## config.mk

```make
export PLATFORM = asap7
export DESIGN_NAME = framebuffer_stream_reader
export DESIGN_NICKNAME = d
export VERILOG_FILES = /design/src/rtl/fb_reader_pkg.sv /design/src/rtl/skid_fifo2.sv /design/src/rtl/framebuffer_stream_reader.sv
export SDC_FILE = /design/constraint.sdc
export NUM_CORES = 1
export LEC_CHECK = 0
export ABC_AREA = 1
export BUFFER_PORTS_ARGS = -buffer_cell BUFx4_ASAP7_75t_R
export CELL_PAD_IN_SITES_DETAIL_PLACEMENT = 0
export CELL_PAD_IN_SITES_GLOBAL_PLACEMENT = 2
export CORE_UTILIZATION = 40
export CORNER = WC
export DETAILED_ROUTE_END_ITERATION = 8
export PLACE_DENSITY_LB_ADDON = 0.3
export SYNTH_ARGS = -nofsm -noshare
export SYNTH_HDL_FRONTEND = slang
export SYNTH_SLANG_ARGS = --single-unit
```

## constraint.sdc

```tcl
# times in ps, capacitances in fF
create_clock -name clk -period 650 [get_ports clk]
set_input_delay 130 -clock clk [delete_from_list [all_inputs] [get_ports clk]]
set_output_delay 130 -clock clk [all_outputs]
set_load 0.5 [all_outputs]
```

## src/rtl/fb_reader_pkg.sv

```systemverilog
// Shared types and constants for the framebuffer stream reader.
package fb_reader_pkg;

  typedef enum logic [1:0] {
    IDLE  = 2'd0,
    FETCH = 2'd1,
    DRAIN = 2'd2
  } state_e;

  localparam int unsigned FIFO_DEPTH = 2;
  localparam int unsigned FIFO_CNT_W = 2;

endpackage

```

## src/rtl/skid_fifo2.sv

```systemverilog
// Two-entry FIFO with the head entry held in a register that drives the output directly.
module skid_fifo2
  import fb_reader_pkg::*;
#(
  parameter int unsigned WIDTH = 17
) (
  input  logic                  clk,
  input  logic                  reset,
  input  logic                  push_i,
  input  logic [WIDTH-1:0]      din_i,
  input  logic                  pop_i,
  output logic [WIDTH-1:0]      dout_o,
  output logic                  full_o,
  output logic                  empty_o,
  output logic [FIFO_CNT_W-1:0] count_o
);

  logic [WIDTH-1:0]      head_q, head_d;
  logic [WIDTH-1:0]      tail_q, tail_d;
  logic [FIFO_CNT_W-1:0] count_q, count_d;

  // Next entry contents; pop is only ever requested with a non-empty FIFO.
  always_comb begin
    head_d  = head_q;
    tail_d  = tail_q;
    count_d = count_q;
    unique case ({push_i, pop_i})
      2'b10: begin
        if (count_q == '0) head_d = din_i;
        else               tail_d = din_i;
        count_d = count_q + FIFO_CNT_W'(1);
      end
      2'b01: begin
        head_d  = tail_q;
        count_d = count_q - FIFO_CNT_W'(1);
      end
      2'b11: begin
        if (count_q == FIFO_CNT_W'(1)) begin
          head_d = din_i;
        end else begin
          head_d = tail_q;
          tail_d = din_i;
        end
      end
      default: ;
    endcase
  end

  // Entry and occupancy registers.
  always_ff @(posedge clk) begin
    if (reset) begin
      head_q  <= '0;
      tail_q  <= '0;
      count_q <= '0;
    end else begin
      head_q  <= head_d;
      tail_q  <= tail_d;
      count_q <= count_d;
    end
  end

  assign dout_o  = head_q;
  assign count_o = count_q;
  assign empty_o = (count_q == '0);
  assign full_o  = (count_q == FIFO_CNT_W'(FIFO_DEPTH));

endmodule

```

## src/rtl/framebuffer_stream_reader.sv

```systemverilog
// Walks the framebuffer BRAM once per start and streams the words out with valid/ready.
module framebuffer_stream_reader
  import fb_reader_pkg::*;
#(
  parameter int unsigned ADDR_W = 10,
  parameter int unsigned DATA_W = 16,
  parameter int unsigned DEPTH  = 1024
) (
  input  logic              clk,
  input  logic              reset,
  input  logic              start,
  output logic              busy,
  output logic              frame_done,
  output logic              ram_en,
  output logic [ADDR_W-1:0] ram_addr,
  input  logic [DATA_W-1:0] ram_dout,
  output logic              m_valid,
  input  logic              m_ready,
  output logic [DATA_W-1:0] m_data,
  output logic              m_last
);

  localparam logic [ADDR_W-1:0] LAST_ADDR = ADDR_W'(DEPTH - 1);

  state_e                state_q, state_d;
  logic [ADDR_W-1:0]     addr_q, addr_d;
  logic                  inflight_q, inflight_last_q;
  logic                  issue, credit_ok, pop, issue_last;
  logic [DATA_W:0]       fifo_dout;
  logic                  fifo_full, fifo_empty;
  logic [FIFO_CNT_W-1:0] fifo_count;

  assign pop        = m_valid && m_ready;
  assign issue_last = issue && (addr_q == LAST_ADDR);

  // Credit: occupancy + in-flight read - this cycle's pop must stay below the FIFO depth.
  // Counting the pop keeps one read per cycle under continuous m_ready, at the cost of a
  // combinational path from m_ready to ram_en.
  always_comb begin
    credit_ok = 1'b0;
    if (inflight_q) credit_ok = fifo_empty || ((fifo_count == FIFO_CNT_W'(1)) && pop);
    else            credit_ok = !fifo_full || pop;
  end

  // FSM state register.
  always_ff @(posedge clk) begin
    if (reset) state_q <= IDLE;
    else       state_q <= state_d;
  end

  // FSM next state: fetch until the last address is issued, drain until the last word leaves.
  always_comb begin
    state_d = state_q;
    unique case (state_q)
      IDLE:    if (start)          state_d = FETCH;
      FETCH:   if (issue_last)     state_d = DRAIN;
      DRAIN:   if (pop && m_last)  state_d = IDLE;
      default:                     state_d = IDLE;
    endcase
  end

  // FSM outputs: busy outside IDLE, reads only in FETCH with credit.
  always_comb begin
    busy  = 1'b0;
    issue = 1'b0;
    if (state_q != IDLE)                 busy  = 1'b1;
    if (state_q == FETCH && credit_ok)   issue = 1'b1;
  end

  // Address advances per issued read and returns to 0 after the last one.
  always_comb begin
    addr_d = addr_q;
    if (issue) addr_d = issue_last ? '0 : addr_q + ADDR_W'(1);
  end

  // Address counter and in-flight tracking for the 1-cycle BRAM latency.
  always_ff @(posedge clk) begin
    if (reset) begin
      addr_q          <= '0;
      inflight_q      <= 1'b0;
      inflight_last_q <= 1'b0;
    end else begin
      addr_q          <= addr_d;
      inflight_q      <= issue;
      inflight_last_q <= issue_last;
    end
  end

  skid_fifo2 #(
    .WIDTH (DATA_W + 1)
  ) u_fifo (
    .clk     (clk),
    .reset   (reset),
    .push_i  (inflight_q),
    .din_i   ({inflight_last_q, ram_dout}),
    .pop_i   (pop),
    .dout_o  (fifo_dout),
    .full_o  (fifo_full),
    .empty_o (fifo_empty),
    .count_o (fifo_count)
  );

  assign ram_en     = issue;
  assign ram_addr   = addr_q;
  assign m_valid    = !fifo_empty;
  assign m_data     = fifo_dout[DATA_W-1:0];
  assign m_last     = fifo_dout[DATA_W];
  assign frame_done = pop && m_last;

endmodule

```

## asap7_excerpts/config.mk

```make
# From asap7/config.mk (excerpt)
# A value set with ?= is a default, which the design's own settings replace.
export DONT_USE_CELLS          = *x1p*_ASAP7* *xp*_ASAP7*
export DONT_USE_CELLS          += SDF* ICG*
export IO_PLACER_H             ?= M4
export IO_PLACER_V             ?= M5
export PLACE_DENSITY ?= 0.60
export MIN_ROUTING_LAYER       ?= M2
export MIN_CLK_ROUTING_LAYER   ?= M4
export MAX_ROUTING_LAYER       ?= M7
```

## asap7_excerpts/tech.lef

```lef
# From asap7/lef/asap7_tech_1x_201209.lef (excerpt)
LAYER M1
  TYPE ROUTING ;
  DIRECTION VERTICAL ;
  PITCH 0.036 ;
  WIDTH 0.018 ;
END M1
LAYER M2
  TYPE ROUTING ;
  DIRECTION HORIZONTAL ;
  WIDTH 0.018 ;
  PITCH 0.045 0.036 ;
END M2
LAYER M3
  TYPE ROUTING ;
  DIRECTION VERTICAL ;
  PITCH 0.036 ;
  WIDTH 0.018 ;
END M3
LAYER M4
  TYPE ROUTING ;
  DIRECTION HORIZONTAL ;
  PITCH 0.048 ;
  WIDTH 0.024 ;
END M4
LAYER M5
  TYPE ROUTING ;
  DIRECTION VERTICAL ;
  PITCH 0.048 ;
  WIDTH 0.024 ;
END M5
LAYER M6
  TYPE ROUTING ;
  DIRECTION HORIZONTAL ;
  PITCH 0.064 ;
  WIDTH 0.032 ;
END M6
LAYER M7
  TYPE ROUTING ;
  DIRECTION VERTICAL ;
  PITCH 0.064 ;
  WIDTH 0.032 ;
  TYPE ROUTING ;
  DIRECTION VERTICAL ;
END M7
# From asap7/lef/asap7sc7p5t_28_R_1x_220121a.lef (excerpt)
SITE asap7sc7p5t
  CLASS CORE ;
  SIZE 0.054 BY 0.270 ;
END asap7sc7p5t
```

## asap7_excerpts/setRC.tcl

```tcl
# From asap7/setRC.tcl (excerpt)
# Resistance in kohm and capacitance in fF, per um of wire. Final timing uses extracted values instead.
set_layer_rc -layer M2 -resistance 4.62311E-02 -capacitance 1.84542E-01
set_layer_rc -layer M3 -resistance 3.63251E-02 -capacitance 1.53955E-01
set_layer_rc -layer M4 -resistance 2.03083E-02 -capacitance 1.89434E-01
set_layer_rc -layer M5 -resistance 1.93005E-02 -capacitance 1.71593E-01
set_layer_rc -layer M6 -resistance 1.18619E-02 -capacitance 1.76146E-01
set_layer_rc -layer M7 -resistance 1.25311E-02 -capacitance 1.47030E-01
set_wire_rc -signal -resistance 3.23151E-02 -capacitance 1.73323E-01
set_wire_rc -clock -resistance 5.13971E-02 -capacitance 1.44549E-01
```

## asap7_excerpts/cells.lib

```liberty
/* An excerpt, not the whole library; the values are those that the flow read. It holds, for a
   selection of cell families, the type with the most total area after synthesis (run 1). Some cells
   of the worst setup path after synthesis (run 1) are included. Some of that path's arcs have their
   delay table, in full. Units and nominal conditions, the same in each file, are given once.
   Everything else is left out. */
/* asap7/lib/NLDM/asap7sc7p5t_AO_RVT_SS_nldm_211120.lib.gz */
library (asap7sc7p5t_AO_RVT_SS_nldm_211120) {
  delay_model : table_lookup;
  capacitive_load_unit (1,ff);
  leakage_power_unit : "1pW";
  time_unit : "1ps";
  voltage_unit : "1V";
  input_threshold_pct_fall : 50;
  input_threshold_pct_rise : 50;
  nom_temperature : 100;
  nom_voltage : 0.63;
  output_threshold_pct_fall : 50;
  output_threshold_pct_rise : 50;
  slew_lower_threshold_pct_fall : 10;
  slew_lower_threshold_pct_rise : 10;
  slew_upper_threshold_pct_fall : 90;
  slew_upper_threshold_pct_rise : 90;
  operating_conditions (PVT_0P63V_100C) {
    process : 1;
    temperature : 100;
    voltage : 0.63;
  }
  lu_table_template (delay_template_7x7_x1) {
    variable_1 : input_net_transition;
    variable_2 : total_output_net_capacitance;
  }
  cell (AOI21x1_ASAP7_75t_R) {
    area : 0.11664;
    leakage_power () {
      value : 1808.77;
    }
    pin (Y) {
      direction : output;
      function : "(!A1 * !B) + (!A2 * !B)";
      max_capacitance : 23.04;
      timing () {
        related_pin : "A2";
        timing_sense : negative_unate;
        timing_type : combinational;
        cell_rise (delay_template_7x7_x1) {
          index_1 ("5, 10, 20, 40, 80, 160, 320");
          index_2 ("0.36, 0.72, 1.44, 2.88, 5.76, 11.52, 23.04");
          values ( \
            "12.5109, 14.838, 19.4455, 28.5967, 46.8341, 83.2848, 156.095", \
            "13.9075, 16.2542, 20.8773, 30.0598, 48.3105, 84.7338, 157.555", \
            "16.424, 18.8221, 23.4439, 32.6812, 50.951, 87.3792, 160.26", \
            "19.9613, 22.8421, 28.1972, 37.7186, 55.9967, 92.5412, 165.263", \
            "24.6821, 28.2825, 34.9589, 46.445, 66.3129, 102.806, 175.137", \
            "30.551, 35.4307, 43.721, 58.2718, 82.5245, 122.307, 196.061", \
            "38.846, 44.9548, 55.9164, 74.4732, 104.993, 154.73, 236.706" \
          );
        }
      }
    }
    pin (A1) {
      direction : input;
      capacitance : 1.02945;
    }
    pin (A2) {
      direction : input;
      capacitance : 0.885352;
    }
    pin (B) {
      direction : input;
      capacitance : 1.06635;
    }
  }
}
/* asap7/lib/NLDM/asap7sc7p5t_INVBUF_RVT_SS_nldm_220122.lib.gz */
library (asap7sc7p5t_INVBUF_RVT_SS_nldm_211120) {
  lu_table_template (delay_template_7x7_x1) {
    variable_1 : input_net_transition;
    variable_2 : total_output_net_capacitance;
  }
  cell (BUFx6f_ASAP7_75t_R) {
    area : 0.1458;
    pin (Y) {
      direction : output;
      function : "A";
      max_capacitance : 184.32;
      timing () {
        related_pin : "A";
        timing_sense : positive_unate;
        timing_type : combinational;
        cell_rise (delay_template_7x7_x1) {
          index_1 ("5, 10, 20, 40, 80, 160, 320");
          index_2 ("2.88, 5.76, 11.52, 23.04, 46.08, 92.16, 184.32");
          values ( \
            "20.5335, 24.3213, 31.0418, 43.7513, 68.6791, 118.332, 217.476", \
            "22.4354, 26.2877, 32.9521, 45.683, 70.6435, 120.283, 219.439", \
            "26.0903, 29.8465, 36.5101, 49.2132, 74.2049, 123.891, 223.056", \
            "32.6793, 36.4116, 43.1712, 55.8653, 80.8319, 130.511, 229.672", \
            "41.9632, 45.89, 52.7456, 65.4894, 90.5078, 140.126, 239.295", \
            "55.0518, 59.2984, 66.3618, 79.146, 104.113, 153.693, 252.871", \
            "72.2747, 77.3622, 84.9622, 97.9026, 122.668, 172.183, 271.924" \
          );
        }
      }
    }
    pin (A) {
      direction : input;
      capacitance : 1.11924;
    }
  }
  cell (INVx1_ASAP7_75t_R) {
    area : 0.04374;
    pin (Y) {
      direction : output;
      function : "!A";
      max_capacitance : 46.08;
      timing () {
        related_pin : "A";
        timing_sense : negative_unate;
        timing_type : combinational;
        cell_fall (delay_template_7x7_x1) {
          index_1 ("5, 10, 20, 40, 80, 160, 320");
          index_2 ("0.72, 1.44, 2.88, 5.76, 11.52, 23.04, 46.08");
          values ( \
            "8.10077, 11.6397, 18.61, 32.5206, 60.4052, 116.053, 227.272", \
            "10.0385, 13.475, 20.5114, 34.4091, 62.2385, 117.783, 229.035", \
            "13.3213, 17.2632, 24.2587, 38.2193, 66.037, 121.527, 232.688", \
            "17.9629, 23.5335, 31.9242, 45.8725, 73.6283, 129.002, 240.03", \
            "24.2246, 32.2549, 44.0278, 61.344, 89.3587, 144.255, 254.776", \
            "32.7812, 43.8698, 60.0924, 84.6722, 119.795, 176.055, 286.655", \
            "43.8774, 59.4999, 82.2933, 116.631, 166.354, 236.966, 349.355" \
          );
        }
      }
    }
    pin (A) {
      direction : input;
      capacitance : 0.578766;
    }
  }
}
/* asap7/lib/NLDM/asap7sc7p5t_OA_RVT_SS_nldm_211120.lib.gz */
library (asap7sc7p5t_OA_RVT_SS_nldm_211120) {
  cell (OAI21x1_ASAP7_75t_R) {
    area : 0.11664;
    leakage_power () {
      value : 1909.21;
    }
    pin (Y) {
      direction : output;
      function : "(!A1 * !A2) + (!B)";
      max_capacitance : 46.08;
    }
    pin (A1) {
      direction : input;
      capacitance : 1.02824;
    }
    pin (A2) {
      direction : input;
      capacitance : 0.874367;
    }
    pin (B) {
      direction : input;
      capacitance : 1.16756;
    }
  }
}
/* asap7/lib/NLDM/asap7sc7p5t_SEQ_RVT_SS_nldm_220123.lib */
library (asap7sc7p5t_SEQ_RVT_SS_nldm_220123) {
  cell (DFFHQNx1_ASAP7_75t_R) {
    area : 0.2916;
    leakage_power () {
      value : 3148.24;
    }
    pin (QN) {
      direction : output;
      function : "IQN";
      max_capacitance : 46.08;
    }
    pin (CLK) {
      direction : input;
      capacitance : 0.446638;
    }
    pin (D) {
      direction : input;
      capacitance : 0.524726;
    }
    ff (IQN,IQNN) {
      clocked_on : "CLK";
      next_state : "!D";
    }
  }
}
/* asap7/lib/NLDM/asap7sc7p5t_SIMPLE_RVT_SS_nldm_211120.lib.gz */
library (asap7sc7p5t_SIMPLE_RVT_SS_nldm_211120) {
  cell (NOR2x1_ASAP7_75t_R) {
    area : 0.08748;
    leakage_power () {
      value : 1352.53;
    }
    pin (Y) {
      direction : output;
      function : "(!A * !B)";
      max_capacitance : 46.08;
    }
    pin (A) {
      direction : input;
      capacitance : 0.940205;
    }
    pin (B) {
      direction : input;
      capacitance : 0.955654;
    }
  }
}
```

======== Word-level counts from Yosys, hierarchy flattened ========
Cells that the tools add are included.
word-level totals
  register bits after elaboration ......... 50
  input port bits ......................... 20
  output and inout bits ................... 31
  logic and storage cells ................. 57
cells by class
  $add $sub $neg .......................... 3
  equal/unequal tests ..................... 14
  multiplexer cells ....................... 15
  reduce and logical (&&, ||, !) cells .... 18
operator list
  kind                                                                   count
  17-bit two-way mux                                                     4
  17-bit one-hot mux with 3 select lines                                 1
  17-bit one-hot mux with 2 select lines                                 1
  2-bit != test, second input constant                                   6
  10-bit by 1-bit adder with 10-bit output, second input constant        1
  10-bit equality test, second input constant                            1
  10-bit two-way mux                                                     1
  2-bit equality test, second input constant                             4
  2-bit by 1-bit equality test with 1-bit output, second input constant  3
  2-bit two-way mux                                                      3
  2-bit one-hot mux with 3 select lines                                  1
  3-bit AND reduction                                                    2
  2-bit nonzero test                                                     3
  1-bit logical AND                                                      5
  2-bit logical NOT                                                      2
  2-bit one-hot mux with 2 select lines                                  1
  1-bit two-way mux                                                      3
  3-bit nonzero test                                                     1
  2-bit by 1-bit adder with 2-bit output, second input constant          1
  1-bit logical NOT                                                      2
  1-bit logical OR                                                       2
  2-bit AND reduction                                                    1
  2-bit by 1-bit subtractor with 2-bit output, second input constant     1

======== Logic depth before layout (Yosys ltp) ========
Gate-level depths: netlist (run 1).
  depth in word-level cells ............... 11
  mapped depth ............................ 8
  gate-level depth less buffers ........... 7

======== Cells and area by module ========
From an unflattened synthesis (run 1), not the netlist that was laid out.
unflattened totals
  cells, all modules ...................... 327
  area total of the unflattened synthesis .. 42.297 um^2
by module, submodules not included
  module                     instances  cells each  area each (um^2)  seq. area each (um^2)
  skid_fifo2                 1          227         30.151            10.498
  framebuffer_stream_reader  1          100         12.145            4.082

======== Worst setup path after synthesis (run 1) ========
Ideal clock, no wire load.
  path kind ............................... input -> output
  start point ............................. in m_ready
  end point ............................... out ram_en
  arrival time ............................ 292.7 ps
  required time ........................... 520.0 ps
  path slack .............................. 227.3 ps
  cell stages on the path ................. 5
  path buffers ............................ 1
  path through ............................ INVx1 AOI21x1 OAI21x1 AOI21x1 BUFx6f
between the ends
  cells in the longest elaborated chain, start to end .. 6
  elaborated cells on any way between the ends .. 7
  those cells by class .................... mux (2); reduce/logical (5)
RTL lines
  item                   RTL line                         RTL
  from (decl)            framebuffer_stream_reader.sv:18  input logic m_ready,
  1-bit logical AND (*)  framebuffer_stream_reader.sv:33  assign pop = m_valid && m_ready;
  1-bit logical AND      framebuffer_stream_reader.sv:41  if (inflight_q) credit_ok = fifo_empty || ((fifo_count == FIFO_CNT_W'(1)) && pop);
  1-bit logical OR       framebuffer_stream_reader.sv:41
  1-bit two-way mux (*)  framebuffer_stream_reader.sv:41
  1-bit logical AND (*)  framebuffer_stream_reader.sv:67  if (state_q == FETCH && credit_ok) issue = 1'b1;
  1-bit two-way mux (*)  framebuffer_stream_reader.sv:67
  to (decl)              framebuffer_stream_reader.sv:14  output logic ram_en,
Every way passes the cells marked *; elsewhere a longest branch is shown, timed or not.

======== Worst setup path after layout (run 1) ========
  start point ............................. reg u_fifo.count_q[0], in the netlist u_fifo.count_o[0]
  end point ............................... out ram_en
between the ends
  cells in the longest elaborated chain, start to end .. 8
  elaborated cells on any way between the ends .. 12
  those cells by class .................... eq/ne (2); mux (2); reduce/logical (8)
RTL lines
  item                    RTL line                          RTL
  from (decl)             skid_fifo2.sv:20                  logic [FIFO_CNT_W-1:0] count_q, count_d;
  from (signal assigned)  skid_fifo2.sv:58                  count_q <= count_d;
  2-bit logical NOT       skid_fifo2.sv:64                  assign empty_o = (count_q == '0);
  1-bit logical NOT       framebuffer_stream_reader.sv:105  assign m_valid = !fifo_empty;
  1-bit logical AND       framebuffer_stream_reader.sv:33
  1-bit logical AND       framebuffer_stream_reader.sv:41
  1-bit logical OR        framebuffer_stream_reader.sv:41
  1-bit two-way mux (*)   framebuffer_stream_reader.sv:41
  1-bit logical AND (*)   framebuffer_stream_reader.sv:67
  1-bit two-way mux (*)   framebuffer_stream_reader.sv:67
Marks and branches as above.

======== Use of the excerpt's cells after synthesis (run 1) ========
cells by type
  cell                           count  area (um^2)
  DFFHQNx1                       50     14.580
  OAI21x1                        40     4.666
  AOI21x1                        34     3.966
  NOR2x1                         33     2.887
  INVx1                          36     1.575
  BUFx6f                         6      0.875
  types not in the excerpt (19)  117    13.195
  total                          316    41.743

======== Slew, load and delay along the worst setup path after synthesis (run 1) ========
Ideal clock, no wire load.
launch
  path kind ............................... input -> output
  arrival at the input port ............... 130.0 ps
arcs
  cell     arc      edges         input slew (ps)  output load (fF)  cell delay (ps)  arrival at the output (ps)
  INVx1    A -> Y   rise -> fall  0.0              1.91              12.0             142.0
  AOI21x1  B -> Y   fall -> rise  21.2             3.88              40.2             182.3
  OAI21x1  A1 -> Y  rise -> fall  73.8             0.88              23.4             205.7
  AOI21x1  A2 -> Y  fall -> rise  24.7             3.92              40.5             246.2
  BUFx6f   A -> Y   rise -> rise  66.4             9.03              46.5             292.7
end of the path
  arrival time ............................ 292.7 ps
  required time ........................... 520.0 ps
  path slack .............................. 227.3 ps

==> results of run 1 <==
-- state kept, by name (all words and copies together), names as in the netlist --
register and flops:
state_q 2, u_fifo.dout_o 17, inflight_q 1, u_fifo.tail_q 17
u_fifo.count_o 2, inflight_last_q 1, ram_addr 10
-- per-layer routing --
metal	GRT usage (%)	share of wire, %
M7	0	0
M6	0	0
M5	2.10	4.6
M4	2.30	7.1
M3	10.5	45
M2	12.4	43
-- worst reg2reg max path, delay by kind of cell, from the launching register on --
family          cells  stage delay [ps]
flops               1              148
compound gates      3              109
buf+inv             2              104
simple gates        2               98
-- synth_stat cells, drive strengths merged --
cell type / n / area share [%]
INV: 41 / 4.5
OR3: 2 / 0.42
NOR2: 36 / 8.0
DFFHQN: 50 / 35
BUF: 19 / 6.7
AOI21: 34 / 9.5
AO21: 2 / 0.42
NOR3: 1 / 0.38
NAND3: 1 / 0.38
XOR2: 9 / 3.5
AND2: 18 / 3.8
OAI21: 40 / 11
AND4: 1 / 0.24
OA21: 19 / 4.6
AOI211: 1 / 0.42
AND3: 3 / 0.91
NAND2: 39 / 10
-- area by class of cell --
cell class / count / area (um^2) / share of cell area (%)
Tap cell: 74 / 2.16 / 4.58
Timing Repair Buffer: 54 / 5.55 / 11.8
Sequential cell: 50 / 14.6 / 30.9
Clock buffer: 6 / 0.481 / 1.02
Inverter: 41 / 1.88 / 3.99
Multi-Input combinational cell: 206 / 22.5 / 47.7
-- logic make-up after synthesis --
family / share of synthesized area (%)
AOI/OAI and AO/OA: 26.2
DFF: 34.9
and+or+nand+nor: 24.2
xor gates and xnor gates: 3.46
buffers and inverters: 11.2
-- power groups by stage --
stage	clock network [W]	logic (W)	registers, W
finish	0.0000303	0.0000421	0.0000831
global route	0.0000333	0.0000450	0.0000835
CTS	0.0000311	0.0000429	0.0000832
detailed placement	0	0.0000429	0.0000862
global placement	0	0.0000427	0.0000862
floorplan	0	0.0000365	0.0000852
-- path summary, 6_finish.rpt --
check                      end              start  slack, ps
max                     ram_en  u_fifo.count_o[0]        111
min           u_fifo.dout_o[3]        ram_dout[3]         77
max reg2reg   u_fifo.dout_o[6]  u_fifo.count_o[0]        168
min reg2reg  u_fifo.dout_o[16]  u_fifo.tail_q[16]         93
-- metrics by stage --
stage               utilization, %  total power, W  cells  hold WS [ps]
CTS                           46.5        0.000157    431          74.1
global placement              46.0        0.000129    425          98.7
floorplan                        -        0.000122    316          96.9
global route                  46.5        0.000162    431          68.6
detailed placement            46.0        0.000129    425          99.4
finish                        46.5        0.000156    431          77.2
==> out/results.txt, run 1 <==
Outcome -> completed
Fin crit share -> 82.9%
Critical Path Start Type -> flip-flop
HPWL Detailed -> 465 um
Logic pwr share -> 27.0%
Antenna viol nets, final -> 0
M4 wire len -> 45 um
Cell Area, Placed -> 46.7 um^2
Routed WL -> 632 um
Critical path's largest stage delay -> 144 ps
Clock tree root driver cell -> BUFx2
M3 WL -> 286 um
CP Class -> reg2out
Initial Util -> 41.2%
Part of the power in registers -> 53.4%
Antenna diodes -> 0
Post-Syn Area per Cell -> 0.132 um^2
Place WS -> 147 ps
Critical path fanouts, max -> 7
# DRC -> 0
Worst slew margin -> 29.2%
WP data required -> 520 ps
Clock buffer depth -> 2
Core area -> 101 um^2
Skew-Pair Late Insertion Delay -> 86 ps
PostCTS Resize Cnt -> 0
Die X -> 12.2 um
First-pass GRT wire length -> 1090 um
Number of port buffers -> 50
Slew Viols, Final -> 0
Synth warn -> 1
Netlist cell types -> 25
Hold Vio Cnt, Final -> 0
Data arrival, critical path -> 409 ps
Slew @ Worst Pin -> 227 ps
RSZ-0062 raised after global routing -> no
Routability Congestion -> 0.489
CP Buf/Inv Count -> 1
Worst R2R Path Depth -> 7
Via count -> 2483
Crit-path cells -> NAND2x2 -> NOR2x2 -> OAI21x1 -> AOI21x1 -> BUFx4
Via density -> 5.76
Fin area -> 47.1 um^2
Delay-heaviest family, CP -> flip-flops
Cells after Synth -> 316
Switching power of the nets -> 0.0000478 W
Die height -> 12.2 um
Largest net degree at the start of global routing -> 35
Power density over the cells -> 3300 nW/um^2
Min Tclk post-route -> 539 ps
Clock network fraction of total power -> 19.5%
Die area -> 149 um^2
Hold Path Depth -> 3
Num CTS Buffers -> 5
Post-synthesis sequential area ratio -> 34.9%
Fraction of layout cells with a size suffix above 1 -> 36.4%
Leak Pwr -> 637 nW
Synthesized Nets -> 336
Wire per inst -> 1.47 um
Yosys reg bits -> 50
F_max -> 1860 MHz
Drt pass-1 iters -> 3
Sink Count -> 50
Mapped Area -> 41.7 um^2
Switching part of the total -> 30.7%
Number of cell rows -> 37
Global route total overflow -> 0
GR Util All Layers -> 5.57%
Setup-failing EPs final -> 0
Setup TNS -> 0 ps
DR iter-0 viols -> 21
Clock-pin slew on the worst setup and hold paths -> 69 ps
Setup ws final -> 111 ps
CP Capture Type -> output pin
VDD IR-drop max -> 988 uV
Skew final -> 9.01 ps
Stages on worst setup path -> 5
Vias in the first global route -> 2447
Commonest cells after routing, fill and taps aside -> DFFHQNx1 (50), BUFx4 (50), OAI21x1 (40)
Int Power -> 0.000107 W
Wl on M2 -> 271 um
Hold buffers post-CTS -> 0
Fill cell count -> 565
Critical Path Slowest Stage Cell -> DFFHQNx1
NumNets Final -> 378
Area Growth Syn to Fin -> 12.9%
Max Cap Viol -> 0
Number of H-tree levels -> 2
CTS tree -> built
I/O pins -> 51
Worst min-delay path class -> in2reg
Postcts setup bufs -> 0
No activity file was read; power rests on OpenSTA's default activity.
==> inputs of run 2 (changes only) <==
--- a/config.mk
+++ b/config.mk
@@ -9,7 +9,7 @@
 export BUFFER_PORTS_ARGS = -buffer_cell BUFx4_ASAP7_75t_R
 export CELL_PAD_IN_SITES_DETAIL_PLACEMENT = 0
 export CELL_PAD_IN_SITES_GLOBAL_PLACEMENT = 2
-export CORE_UTILIZATION = 40
+export CORE_UTILIZATION = 37
 export CORNER = WC
 export DETAILED_ROUTE_END_ITERATION = 8
 export PLACE_DENSITY_LB_ADDON = 0.3
==> constraint.sdc (replaced) <==
# times in ps, capacitances in fF
create_clock -name clk -period 510 [get_ports clk]
set_input_delay 102 -clock clk [delete_from_list [all_inputs] [get_ports clk]]
set_output_delay 102 -clock clk [all_outputs]
set_load 0.5 [all_outputs]
==> run 2 against run 1 <==
Effect of this change: global-route usage down 0.31 points; cell count rose by 2.6%; hold slack got worse by 28 ps; clock power grew 31%; sequential share of layout area down 0.43 points; die area is 6.8% higher; clock skew decreased by 0.27 ps; via count increased by 2.3%; design area rose by 1.5%; non-clock buffer count increased by 6; largest cell class unchanged; critical path type unchanged; flip-flop and latch count unchanged; power increased by 29%.
==> out/results.txt, run 2 (same netlist as run 1, synthesis figures left out) <==
Reg2Reg Setup Slack -> 95 ps
Critical Path Start Type -> flip-flop
Register area -> 14.6 um^2
PostCTS Resize Cnt -> 0
Antenna viol nets, final -> 0
CP Capture Type -> output pin
Critical Path Slowest Stage Cell -> DFFHQNx1
Postcts setup bufs -> 0
Routability Congestion -> 0.495
RSZ-0062 raised after global routing -> no
Largest net degree at the start of global routing -> 35
Initial Util -> 37.5%
CP Buf/Inv Count -> 2
Data arrival, critical path -> 382 ps
Fin util -> 42.9%
Worst min-delay path class -> in2reg
M4 usage in global routing -> 1.87%
Drt pass-1 iters -> 3
Area Growth Syn to Fin -> 14.6%
Critical path's largest stage delay -> 120 ps
GR Util M2 -> 12.2%
Setup-failing EPs final -> 0
R2r endpoint -> u_fifo.dout_o[4]
Skew-Pair Late Insertion Delay -> 84 ps
CP Class -> reg2out
Via count -> 2539
Fin crit share -> 95.0%
Outcome -> completed
Clock buffer depth -> 2
Leak Pwr -> 652 nW
First-pass GRT wire length -> 1110 um
Wire per inst -> 1.47 um
Clock tree root driver cell -> BUFx2
Die height -> 12.6 um
Via density -> 5.74
M3 GRT Util -> 10.0%
I/O pins -> 51
Number of cell rows -> 39
Power density over the cells -> 4190 nW/um^2
# DRC -> 0
Clock-pin slew on the worst setup and hold paths -> 70 ps
Worst R2R Path Depth -> 6
F_max -> 2060 MHz
Skew final -> 8.74 ps
Fraction of layout cells with a size suffix above 1 -> 37.9%
Leading cell type in the layout, fill and taps excluded -> BUFx4
Hold Path End -> u_fifo.dout_o[12]
Hold Vio Cnt, Final -> 0
Global route total overflow -> 0
Power, Total -> 0.000200 W
Hold Path Origin -> ram_dout[12]
Critical path fanouts, max -> 5
VDD IR-drop max -> 1320 uV
Min Tclk post-route -> 484 ps
GRT busiest layer -> M2
Hold Path Depth -> 3
Crit-path cells -> BUFx2 -> NOR2x2 -> OAI21x1 -> AOI21x1 -> BUFx4
Number of H-tree levels -> 2
Slew @ Worst Pin -> 123 ps
Routed WL -> 649 um
Antenna diodes -> 0
Sink Count -> 50
Delay-heaviest family, CP -> flip-flops
Max Cap Viol -> 0
Setup TNS -> 0 ps
HPWL Detailed -> 480 um
NumNets Final -> 384
Fin area -> 47.9 um^2
Die X -> 12.6 um
Worst slew margin -> 61.7%
DR iter-0 viols -> 24
Number of port buffers -> 50
GR Util All Layers -> 5.26%
Hold slack -> 49.6 ps
Die area -> 159 um^2
Num CTS Buffers -> 5
Fill cell count -> 589
Worst reg2reg startpoint -> inflight_q
Footprint of the multi-input gates -> 22.5 um^2
CTS tree -> built
Core area -> 111 um^2
Cell Area, Placed -> 47.3 um^2
Commonest cells after routing, fill and taps aside -> BUFx4 (50), DFFHQNx1 (49), OAI21x1 (40)
Hold buffers post-CTS -> 0
Slew Viols, Final -> 0
WP data required -> 408 ps
Vias in the first global route -> 2514
==> run 2: cell types whose count changed in the layout (fill, tap and decap cells not counted) <==
cell,before,now
BUFx5,2,3
BUFx2,6,9
INVx3,1,2
DFFHQNx2,0,1
BUFx3,0,2
DFFHQNx1,50,49
==> run 2: cell type report <==
class / instances / share of cell area (%)
clock buffers: 6 / 1.01
flip-flops and latches: 50 / 30.5
multi-input cells: 206 / 47.0
clock inverters: 1 / 0.152
well taps: 78 / 4.75
inverters: 41 / 3.93
repair buffers: 60 / 12.7
==> run 2: worst max-delay path by stage <==
| stage | startpoint | end | slack, ps | cells past startpoint |
|---|---|---|---|---|
| after floorplan | u_fifo.count_o[1] | ram_en | 136 | 5 |
| after global placement | m_ready | u_fifo.dout_o[9] | 83 | 9 |
| after detailed placement | m_ready | u_fifo.dout_o[10] | 80 | 9 |
| after CTS | u_fifo.count_o[0] | ram_en | 8 | 4 |
| after global routing | inflight_q | ram_en | 4 | 5 |
| final | inflight_q | ram_en | 26 | 5 |
==> run 2: through the flow <==
| step | setup slack (ps) | cells |
|---|---|---|
| 2_1_floorplan | 136 | 316 |
| 3_3_place_gp | 83.3 | 435 |
| 3_5_place_dp | 80.0 | 435 |
| 4_1_cts | 7.73 | 442 |
| 5_1_grt | 4.33 | 442 |
| 6_report | 25.5 | 442 |
==> run 2: where the power goes <==
group / switching [W] / leakage, nW / internal, W
logic: 0.0000290 / 513 / 0.0000253
registers: 0.00000427 / 131 / 0.000101
clock network: 0.0000283 / 7.66 / 0.0000114
total: 0.0000616 / 652 / 0.000138
==> run 2: per-layer routing <==
metal / share of wire [%] / routed length (um)
M2: 44 / 286
M3: 47 / 304
M4: 5.9 / 38
M5: 3.2 / 21
M6: 0 / 0
M7: 0 / 0
==> run 2: worst min-delay path, stage by stage <==
cell     delay, ps
BUFx4           35
OAI21x1         19
AOI21x1         12
